File: src/rtl/fp16_pkg.sv
`default_nettype none
// +----------------------------------------------------------------------+
// | Module      : fp16_pkg                                               |
// | Description : Shared FP16 field positions, word type and the state   |
// |               set of the summation sequencer.                        |
// | Revision    : 1.0 - initial release                                  |
// +----------------------------------------------------------------------+
package fp16_pkg;

    localparam int FP16_SIGN   = 15;
    localparam int FP16_EXP_HI = 14;
    localparam int FP16_EXP_LO = 10;
    localparam int FP16_FRAC_W = 10;

    typedef logic [15:0] fp16_t;

    typedef enum logic [1:0] {
        LOAD  = 2'd0,
        ISSUE = 2'd1,
        WAIT  = 2'd2,
        DONE  = 2'd3
    } sum_state_t;

    // Raw biased exponent field of a half-precision word.
    function automatic logic [4:0] fp16_expo(input fp16_t v);
        return v[FP16_EXP_HI:FP16_EXP_LO];
    endfunction

endpackage
`default_nettype wire

File: src/rtl/fp16_sum_ctrl.sv
`default_nettype none
// +----------------------------------------------------------------------+
// | Module      : fp16_sum_ctrl                                          |
// | Description : Buffers one vector of FP16 words, tracks its largest   |
// |               exponent and reduces it through one shared external   |
// |               two-input FP16 adder in the fixed order               |
// |               ((w0+w1)+w2)+...  The sum leaves on a valid/ready port.|
// | Revision    : 1.0 - initial release                                  |
// +----------------------------------------------------------------------+
module fp16_sum_ctrl
    import fp16_pkg::*;
#(
    parameter int NUM_INPUTS = 8,
    parameter int ADD_LAT    = 2
) (
    input  logic        clk,
    input  logic        rst_n,
    input  logic        clear,
    input  logic        in_valid,
    output logic        in_ready,
    input  logic [15:0] in_data,
    output logic        add_valid,
    output logic [15:0] add_a,
    output logic [15:0] add_b,
    input  logic [15:0] add_res,
    output logic        out_valid,
    input  logic        out_ready,
    output logic [15:0] out_data,
    output logic [4:0]  out_max_expo
);

    localparam int c_CNT_W = $clog2(NUM_INPUTS + 1);
    localparam int c_TMR_W = $clog2(ADD_LAT + 1);

    localparam logic [c_CNT_W-1:0] c_LAST    = c_CNT_W'(NUM_INPUTS - 1);
    localparam logic [c_TMR_W-1:0] c_TMR_LD  = c_TMR_W'(ADD_LAT - 1);

    sum_state_t           r_state;
    logic [c_CNT_W-1:0]   r_cnt;
    logic [c_CNT_W-1:0]   r_idx;
    logic [c_TMR_W-1:0]   r_timer;
    fp16_t                r_acc;
    logic [4:0]           r_max_expo;
    fp16_t                r_buf [NUM_INPUTS];

    logic [4:0]           w_in_expo;
    logic                 w_take;
    fp16_t                w_buf_sel;

    assign w_in_expo = fp16_expo(in_data);
    assign w_take    = (r_state == LOAD) && in_valid;

    // Vector storage; contents are only meaningful below r_cnt, so no reset.
    always_ff @(posedge clk) begin
        for (int i = 0; i < NUM_INPUTS; i++) begin
            if (rst_n && !clear && w_take && (r_cnt == c_CNT_W'(i))) begin
                r_buf[i] <= in_data;
            end
        end
    end

    // Operand B selection by the running add index (explicit mux keeps the
    // index width independent of the array depth).
    always_comb begin
        w_buf_sel = '0;
        for (int i = 0; i < NUM_INPUTS; i++) begin
            if (r_idx == c_CNT_W'(i)) begin
                w_buf_sel = r_buf[i];
            end
        end
    end

    // Sequencer: load the vector, then issue/await one add per remaining word.
    always_ff @(posedge clk) begin
        if (!rst_n || clear) begin
            r_state    <= LOAD;
            r_cnt      <= '0;
            r_idx      <= '0;
            r_timer    <= '0;
            r_acc      <= '0;
            r_max_expo <= '0;
        end else begin
            case (r_state)
                LOAD: begin
                    if (in_valid) begin
                        r_cnt <= r_cnt + c_CNT_W'(1);
                        if (r_cnt == '0) begin
                            // First word seeds both the accumulator and the max.
                            r_acc      <= in_data;
                            r_max_expo <= w_in_expo;
                        end else if (w_in_expo > r_max_expo) begin
                            r_max_expo <= w_in_expo;
                        end
                        if (r_cnt == c_LAST) begin
                            r_idx   <= c_CNT_W'(1);
                            r_state <= (NUM_INPUTS == 1) ? DONE : ISSUE;
                        end
                    end
                end
                ISSUE: begin
                    r_timer <= c_TMR_LD;
                    r_state <= WAIT;
                end
                WAIT: begin
                    // Timer reaches zero in the cycle the adder result is valid.
                    if (r_timer == '0) begin
                        r_acc   <= add_res;
                        r_idx   <= r_idx + c_CNT_W'(1);
                        r_state <= (r_idx == c_LAST) ? DONE : ISSUE;
                    end else begin
                        r_timer <= r_timer - c_TMR_W'(1);
                    end
                end
                DONE: begin
                    if (out_ready) begin
                        r_state    <= LOAD;
                        r_cnt      <= '0;
                        r_idx      <= '0;
                        r_max_expo <= '0;
                    end
                end
                default: r_state <= LOAD;
            endcase
        end
    end

    // Outputs decoded from registered state only; idle fields are forced to 0.
    always_comb begin
        in_ready     = (r_state == LOAD);
        add_valid    = (r_state == ISSUE);
        add_a        = (r_state == ISSUE) ? r_acc     : 16'h0000;
        add_b        = (r_state == ISSUE) ? w_buf_sel : 16'h0000;
        out_valid    = (r_state == DONE);
        out_data     = (r_state == DONE) ? r_acc      : 16'h0000;
        out_max_expo = (r_state == DONE) ? r_max_expo : 5'd0;
    end

endmodule
`default_nettype wire

File: config.mk
export PLATFORM = asap7
export DESIGN_NAME = fp16_sum_ctrl
export DESIGN_NICKNAME = d
export VERILOG_FILES = /design/src/rtl/fp16_pkg.sv /design/src/rtl/fp16_sum_ctrl.sv
export SDC_FILE = /design/constraint.sdc
export NUM_CORES = 1
export LEC_CHECK = 0
export ABC_CLOCK_PERIOD_IN_PS = 820
export BUFFER_PORTS_ARGS = -buffer_cell BUFx2_ASAP7_75t_R
export CAP_MARGIN = 20
export CELL_PAD_IN_SITES_DETAIL_PLACEMENT = 1
export CELL_PAD_IN_SITES_GLOBAL_PLACEMENT = 1
export CORE_UTILIZATION = 41
export CORNER = WC
export CTS_BUF_LIST = BUFx2_ASAP7_75t_R BUFx4_ASAP7_75t_R BUFx8_ASAP7_75t_R
export DETAILED_ROUTE_END_ITERATION = 8
export PLACE_DENSITY = 0.71
export SYNTH_ARGS = -nofsm -noshare
export SYNTH_HDL_FRONTEND = slang
export SYNTH_SLANG_ARGS = --single-unit
File: constraint.sdc
# times in ps, capacitances in fF
create_clock -name clk -period 820 [get_ports clk]
set_input_delay 246 -clock clk [delete_from_list [all_inputs] [get_ports clk]]
set_output_delay 246 -clock clk [all_outputs]
set_load 3 [all_outputs]
==> results.cfg, run 1 <==
[detailed_routing]
drc = 0
dr.first_iter.drc_count = 154
vias = 8159
routed_wl_mm = 2.62
wl_per_cell_um = 2.39
drt-pass1-iter-count = 5
vias_per_cell = 7.46
ant_nets = 0

[cells_and_area]
n_antenna_cell = 0
fin_nets = 993
drive_gt1_frac = 0.322
area_growth_pct = 8.04
postLayoutCellArea_um2 = 128
final_cells = 1093

[pwr]
seqPwrFrac = 0.529
switching_share = 0.255
p_clk_frac = 0.351
power_density_nw_per_um2 = 3120
power.internal_mw = 0.296
p_sw_mw = 0.102
peakVddDrop_mv = 0.990
pwr-share-comb = 0.120
leakage_nw = 1640

[placed_design]
placed_cell_area_um2 = 122
dp_hpwl_mm = 1.78
gp_congestion = 0.564
io_buffers = 92
dp.cells = 1052

[setup_path]
worstPathRequired_ps = 574
crit_fanout = 13
setup.worst_path.end_class = output pin
worstPathArrival_ps = 550
rrSetupSlack_ps = 247
reg2reg_depth = 7
path_class = reg2out
start_kind = flop
reg2reg_to = r_max_expo[1]
r2r_start = r_state[0]

[global_route]
grt_overflow = 0
grt_pass1_wl_mm = 4.06
track_usage = 0.0887
grt_start_max_net_pins = 33
grt_pass1_vias = 7538

[timing]
worst_slew_pin_slew_ps = 260
fin_setup_tns_ps = 0
fin_crit_ps = 796
final_hold_viol_count = 0
setup_viol = 0
maxSlewViolCount = 0
rsz0062_at_grt = false
fin_skew_ps = 8.90
finalCritPeriodShare = 0.971
fmax_ghz = 1.26
slew_headroom = 0.189

[worst_hold_path]
hp-class = reg2reg
hp-start = r_acc[6]
hold-path-cell-count = 1
min_to = r_acc[6]

[yosys]
yosys.area.top_type_share = 0.397
ys_top_cells_by_count = DFFHQNx1 (161), NOR2x1 (140), NAND2x1 (114)
synth.distinct_cells = 35
synthesis.nets = 953
syn_area_um2 = 118
ys.warnings.count = 1
seq_area_frac_synth = 0.397
synth_area_leaders = DFFHQNx1 (40%), NOR2x1 (10%), NAND2x1 (8.4%)
synth.most_common_cell = DFFHQNx1
synth_cells = 916
synth.avg_cell_area_um2 = 0.129
synth-seq-cells = 161
synthFlopType = DFFHQNx1
synth_largest_area_cell = DFFHQNx1
async_flop_share = 0

[die]
num_rows = 62
dieArea_um2 = 361
start_util = 0.417
core_um2 = 284
die_w_um = 19.0
pin_count = 93
die_y_um = 19.0

[clock_network]
cts_buffer_depth = 2
cts_sinks = 161
cts_tree = built
htree_levels = 4
clockRootBuffer = BUFx4
hold_buffers = 0
clk_pin_slew_ps = 27
numCtsBuffers = 17
insertion_delay_ps = 119

[status]
run_status = finished, final reports clean

[job]
cap_violations = 0
[cells in the final DEF (no fill, tap or decap), types with 3 or more instances in the layout]
cell type and instances:
BUFx8 18, DFFHQNx1 158, INVx1 53, INVx2 8
BUFx6f 5, BUFx3 7, AO21x1 90, AND3x1 15
OAI22x1 14, DFFHQNx2 3, OR2x2 6, AND3x4 5
NOR2x1 140, OR3x1 12, AOI221x1 4, NAND2x1 114
INVx6 3, AND4x1 8, AND2x2 5, AO221x1 6
OA211x2 58, OR4x1 14, AO22x1 3, AOI211x1 17
BUFx2 107, OA21x2 66, AO32x1 3, AO21x2 5
[routing by layer]
metal,global-route usage,vias up,wire length [um]
M2,0.214,4568,1130
M1,-,3163,-
M7,0,-,0
M6,0,0,0
M5,0.0201,0,64
M3,0.176,355,1230
M4,0.0231,73,184
[cells by family after synthesis]
logic type             after synthesis  synth area share
and+or+nand+nor                    325             0.252
AOI/OAI and AO/OA                  273             0.257
buffers and inverters              157            0.0948
DFF                                161             0.397
[final cells by class]
class | instances | area (um2)
timing repair buffer | 120 | 9.26
inverter | 58 | 2.62
tap | 124 | 3.62
clock inverter | 13 | 1.82
fill | 1779 | 156
clock buffer | 19 | 3.25
multi-input combinational | 598 | 60.3
sequential | 161 | 47.0
[power by group through the flow]
stage / Clock [mW] / Combinational (mW) / Sequential (mW)
finish: 0.140 / 0.0480 / 0.211
global route: 0.147 / 0.0506 / 0.212
CTS: 0.142 / 0.0483 / 0.211
detailed placement: 0 / 0.0480 / 0.217
global placement: 0 / 0.0477 / 0.218
floorplan: 0 / 0.0419 / 0.216
[critical path, cell delays in order (launching register included)]
cell	delay [ps]
DFFHQNx2	121
NAND2x1	37
OR3x1	46
BUFx6f	49
OAI22x1	22
OR4x1	63
OA211x2	52
BUFx2	39
[state kept, by name, summed over array words and instances (netlist names)]
register / flops
r_buf: 128
r_acc: 16
r_max_expo: 5
r_cnt: 4
r_idx: 4
r_state: 2
r_timer: 2
[per-stage QoR]
step / power [mW] / setup WS [ps] / hold slack, ps / utilization
6_report: 0.399 / 23.5 / 96.5 / 0.451
5_1_grt: 0.410 / 2.97 / 99.9 / 0.451
4_1_cts: 0.401 / 1.17 / 97.8 / 0.448
3_5_place_dp: 0.265 / 68.7 / 97.2 / 0.429
3_3_place_gp: 0.265 / 72.4 / 96.6 / 0.429
2_1_floorplan: 0.258 / 166 / 93.8 / -
[how the worst max path moves through the flow]
stage | slack [ps] | start | endpoint
floorplan | 166 | r_idx[1] | add_b[10]
global placement | 72 | r_idx[0] | add_b[15]
detailed placement | 69 | r_idx[0] | add_b[15]
CTS | 1 | r_idx[1] | add_b[14]
global route | 3 | r_idx[0] | add_b[4]
finish | 24 | r_idx[0] | add_b[1]
[timing repair]
item                       CTS  global route
gates resized for setup     10            11
setup endpoints to repair   16            16
pin swaps                    0             1
setup buffers                4             5
Note: power is estimated with default switching activity, not from simulation.
==> run 2, diff against run 1 <==
--- a/config.mk
+++ b/config.mk
@@ -14,7 +14,7 @@
 export CORNER = WC
 export CTS_BUF_LIST = BUFx2_ASAP7_75t_R BUFx4_ASAP7_75t_R BUFx8_ASAP7_75t_R
 export DETAILED_ROUTE_END_ITERATION = 8
-export PLACE_DENSITY = 0.71
+export PLACE_DENSITY = 0.82
 export SYNTH_ARGS = -nofsm -noshare
 export SYNTH_HDL_FRONTEND = slang
 export SYNTH_SLANG_ARGS = --single-unit
==> run 2 against run 1 <==
Final cell count decreased by 0.37%. Highest routed layer unchanged. Total power increased by 1.5%. Sequential power about the same. Critical path type unchanged.
==> results.cfg, run 2 (synthesis gave the netlist of run 1 again) <==
[cells_and_area]
largest_reg_flops = 128
top_regs = r_buf x128, r_acc x16, r_max_expo x5
drive_gt1_frac = 0.320
area_growth_pct = 8.79
fin_nets = 989
mostFrequentLayoutCell = DFFHQNx1
fill_cells = 1777
largest_register = r_buf
n_antenna_cell = 0
layout_common_cells = DFFHQNx1 (159), NOR2x1 (140), NAND2x1 (114)

[global_route]
grt_pass1_vias = 7483
grt_start_max_net_pins = 35
track_usage = 0.0911
grt_pass1_wl_mm = 4.15
grt_overflow = 0

[setup_path]
r2r_start = r_state[1]
crit_fanout = 28
cp-startpoint = r_idx[1]
worstPathArrival_ps = 563
setup.worst_path.end_class = output pin
reg2reg_to = r_max_expo[1]
setup.worst_path.end = add_b[12]
worstPathRequired_ps = 574
start_kind = flop
reg2reg_depth = 6
path_class = reg2out
rrSetupSlack_ps = 259

[placed_design]
dp_hpwl_mm = 1.93
io_buffers = 92
place_ws_ps = 90.0
gp_congestion = 0.555

[worst_hold_path]
hold-path-cell-count = 2
hp-class = reg2reg

[timing]
fin_skew_ps = 8.61
slew_headroom = 0.165
fin_setup_tns_ps = 0
setup_viol = 0
finalCritPeriodShare = 0.987
rsz0062_at_grt = true
holdWs_ps = 97.5
fin_crit_ps = 809
worst_slew_pin_slew_ps = 267
worst_slack_ps = 11.0
fmax_ghz = 1.24
maxSlewViolCount = 0
final_hold_viol_count = 0

[pwr]
leakage_nw = 1640
finalPower_mw = 0.405
power_density_nw_per_um2 = 3140
peakVddDrop_mv = 1.04

[die]
start_util = 0.417
num_rows = 62
pin_count = 93
core_um2 = 284
die_y_um = 19.0
dieArea_um2 = 361
die_w_um = 19.0

[clock_network]
cts_tree = built
hold_buffers = 0
clk_pin_slew_ps = 31
numCtsBuffers = 17
clockRootBuffer = BUFx4
htree_levels = 4
cts_buffer_depth = 2
insertion_delay_ps = 119
cts_sinks = 161

[detailed_routing]
wl_per_cell_um = 2.50
vias_per_cell = 7.50
routed_wl_mm = 2.73
vias = 8163
dr.first_iter.drc_count = 195
drc = 0
drt-pass1-iter-count = 4
ant_nets = 0

[status]
run_status = finished, final reports clean

[job]
cap_violations = 0
## run 2: worst min path at each step
| stage | startpoint | slack (ps) | to |
|---|---|---|---|
| after floorplan | r_acc[10] | 94 | r_acc[10] |
| after global placement | r_acc[2] | 97 | r_acc[2] |
| after detailed placement | r_acc[11] | 97 | r_acc[11] |
| after CTS | r_acc[11] | 98 | r_acc[11] |
| after global routing | r_acc[1] | 101 | r_acc[1] |
| final | r_buf[0][14] | 98 | r_buf[0][14] |
## run 2: layout make-up
class | instances | area, um2 | area share
clock buffer | 17 | 2.90 | 0.0225
clock inverter | 15 | 3.18 | 0.0247
inverter | 58 | 2.61 | 0.0203
multi-input combinational | 598 | 60.4 | 0.469
sequential | 161 | 47.0 | 0.365
tap | 124 | 3.62 | 0.0281
timing repair buffer | 116 | 9.14 | 0.0710
## run 2: layer usage
metal,routed length (um),global-route usage,up-vias
M4,203,0.0192,82
M6,0,0,0
M3,1380,0.191,407
M7,0,0,-
M2,1070,0.210,4519
M5,72,0.0207,0
M1,-,-,3155
## run 2: critical path: stages (launching register included)
cell	delay, ps
DFFHQNx2	121
INVx2	46
AND4x1	82
BUFx10	61
NAND2x1	24
OA211x2	56
BUFx2	39
## run 2: where the power goes
group,total (mW),internal (mW),switching [mW]
Sequential,0.211,0.201,0.00968
Combinational,0.0479,0.0276,0.0192
Clock,0.146,0.0647,0.0815
Total,0.405,0.293,0.110
## run 2: what timing repair did
action | CTS | global route
resized for setup | 9 | 7
pin swaps | 1 | 2
setup buffers | 4 | 1
setup endpoints to repair | 16 | 13
## run 2: stage by stage
stage	util	area (um2)	std cells
after global placement	0.429	122	1052
after global routing	0.454	129	1089
after detailed placement	0.429	122	1052
after CTS	0.452	128	1088
after floorplan	-	118	916
final	0.454	129	1089
==> run 3, diff against run 2 <==
--- a/config.mk
+++ b/config.mk
@@ -14,6 +14,7 @@
 export CORNER = WC
 export CTS_BUF_LIST = BUFx2_ASAP7_75t_R BUFx4_ASAP7_75t_R BUFx8_ASAP7_75t_R
 export DETAILED_ROUTE_END_ITERATION = 8
+export MAX_ROUTING_LAYER = M5
 export PLACE_DENSITY = 0.82
 export SYNTH_ARGS = -nofsm -noshare
 export SYNTH_HDL_FRONTEND = slang
==> constraint.sdc (replaced) <==
# times in ps, capacitances in fF
create_clock -name clk -period 820 [get_ports clk]
set_input_delay 246 -clock clk [delete_from_list [all_inputs] [get_ports clk]]
set_output_delay 246 -clock clk [all_outputs]
set_load 2 [all_outputs]
==> run 3 against run 2 <==
Die area unchanged. Clock power about the same. Routed wire length decreased by 0.48%. Critical path type unchanged. Largest power group unchanged. Highest routed layer unchanged.
==> results.cfg, run 3 (synthesis gave the netlist of run 1 again) <==
[timing]
slew_headroom = 0.155
finalCritPeriodShare = 0.976
fmax_ghz = 1.25
worst_slew_pin_slew_ps = 270
fin_skew_ps = 9.89
setup_viol = 0
worst_slack_ps = 19.3
maxSlewViolCount = 0
holdWs_ps = 97.3
fin_crit_ps = 801
final_hold_viol_count = 0

[setup_path]
worstPathRequired_ps = 574
worst_path_largest_cell_delay_ps = 115
cp-startpoint = r_idx[1]
cp_slowest_cell = DFFHQNx2
path_cells = BUFx4f > AND3x4 > OA211x2 > OR4x1 > OA211x2 > BUFx2
r2r_start = r_state[1]
setup.worst_path.end_class = output pin
path_class = reg2out
worstPathArrival_ps = 555
cpMostUsedCell = OA211x2
rrSetupSlack_ps = 262
start_kind = flop
crit_fanout = 13

[placed_design]
gp_congestion = 0.644
io_buffers = 92
placed_cell_area_um2 = 122
dp.cells = 1052
dp_hpwl_mm = 1.88
place_ws_ps = 81.4

[clock_network]
hold_buffers = 0
numCtsBuffers = 17
clk_pin_slew_ps = 30
cts_buffer_depth = 2
clockRootBuffer = BUFx4
htree_levels = 4
cts_sinks = 161
cts_tree = built
insertion_delay_ps = 120

[detailed_routing]
routed_wl_mm = 2.71
dr.first_iter.drc_count = 266
vias = 8167
wl_per_cell_um = 2.48
m3_length_mm = 1.36
ant_nets = 0
vias_per_cell = 7.47
wl_m2_mm = 1.09
drt-pass1-iter-count = 4
dr_wl_m4_um = 176
drc = 0

[cells_and_area]
n_antenna_cell = 0
drive_gt1_frac = 0.327
largest_register = r_buf
mostFrequentLayoutCell = DFFHQNx1
area_growth_pct = 9.36
top_regs = r_buf x128, r_acc x16, r_max_expo x5
layout_common_cells = DFFHQNx1 (158), NOR2x1 (140), NAND2x1 (114)
final_cells = 1094
fin_nets = 994
postLayoutCellArea_um2 = 129
largest_reg_flops = 128
utilization = 0.456

[job]
cap_violations = 0

[worst_hold_path]
hp-start = r_acc[10]
hp-class = reg2reg

[pwr]
switching_share = 0.272
power_density_nw_per_um2 = 3120
p_clk_frac = 0.360
pwr-share-comb = 0.118
peakVddDrop_mv = 1.42
leakage_nw = 1660
power.internal_mw = 0.293
p_sw_mw = 0.110
seqPwrFrac = 0.522

[global_route]
grt_pass1_vias = 7632
grt_overflow = 0
grt_pass1_wl_mm = 4.13
track_usage = 0.118
grt_start_max_net_pins = 35

[die]
start_util = 0.417
dieArea_um2 = 361
die_w_um = 19.0
pin_count = 93
num_rows = 62
core_um2 = 284
die_y_um = 19.0

[status]
run_status = finished, final reports clean
## run 3: cell types whose count changed in the layout (fill, tap and decap cells not counted), sizes merged
cell	change
BUF	+5
CKINVDC	+1
INV	-1
## run 3: power by group through the flow
stage | logic, mW | registers [mW] | clock network [mW]
detailed placement | 0.0475 | 0.217 | 0
finish | 0.0478 | 0.211 | 0.145
global placement | 0.0469 | 0.217 | 0
floorplan | 0.0419 | 0.216 | 0
CTS | 0.0478 | 0.211 | 0.146
global route | 0.0503 | 0.211 | 0.152
## run 3: final cells by class
class                           count  area [um2]
Fill cell                        1748         154
Inverter                           58        2.61
Sequential cell                   161        47.0
Timing Repair Buffer              121        9.68
Tap cell                          124        3.62
Clock buffer                       17        2.90
Clock inverter                     15        3.27
Multi-Input combinational cell    598        60.4
## run 3: final timing paths
| check | to | depth (start not counted) |
|---|---|---|
| worst max-delay path | add_b[1] | 6 |
| worst min-delay path | r_acc[10] | 1 |
| worst max register to register | r_max_expo[1] | 6 |
| worst min register to register | r_acc[10] | 1 |
## run 3: critical path: cells and delay by family (launching register included)
| kind | cells | cell delay [ps] |
|---|---|---|
| and+or+nand+nor | 2 | 120 |
| DFF | 1 | 115 |
| AOI/OAI and AO/OA | 2 | 111 |
| buffers and inverters | 2 | 88 |
## run 3: layer usage
metal  vias up  share of wire  global-route usage
M7           -              0                   -
M6           0              0                   -
M5           0          0.030              0.0239
M4          85          0.065              0.0143
M3         394           0.50               0.188
M2        4523           0.40               0.211
M1        3165              -                   -
## run 3: through the flow
step                setup TNS [ps]  power (mW)
floorplan                        0       0.258
global placement                 0       0.264
detailed placement               0       0.265
CTS                              0       0.405
global route                -0.245       0.414
finish                           0       0.404
## run 3: timing repair
action / CTS / global route
pin swaps: 0 / 1
setup buffers: 7 / 2
gates resized for setup: 12 / 11
setup endpoints to repair: 16 / 16
cloned: 0 / 1
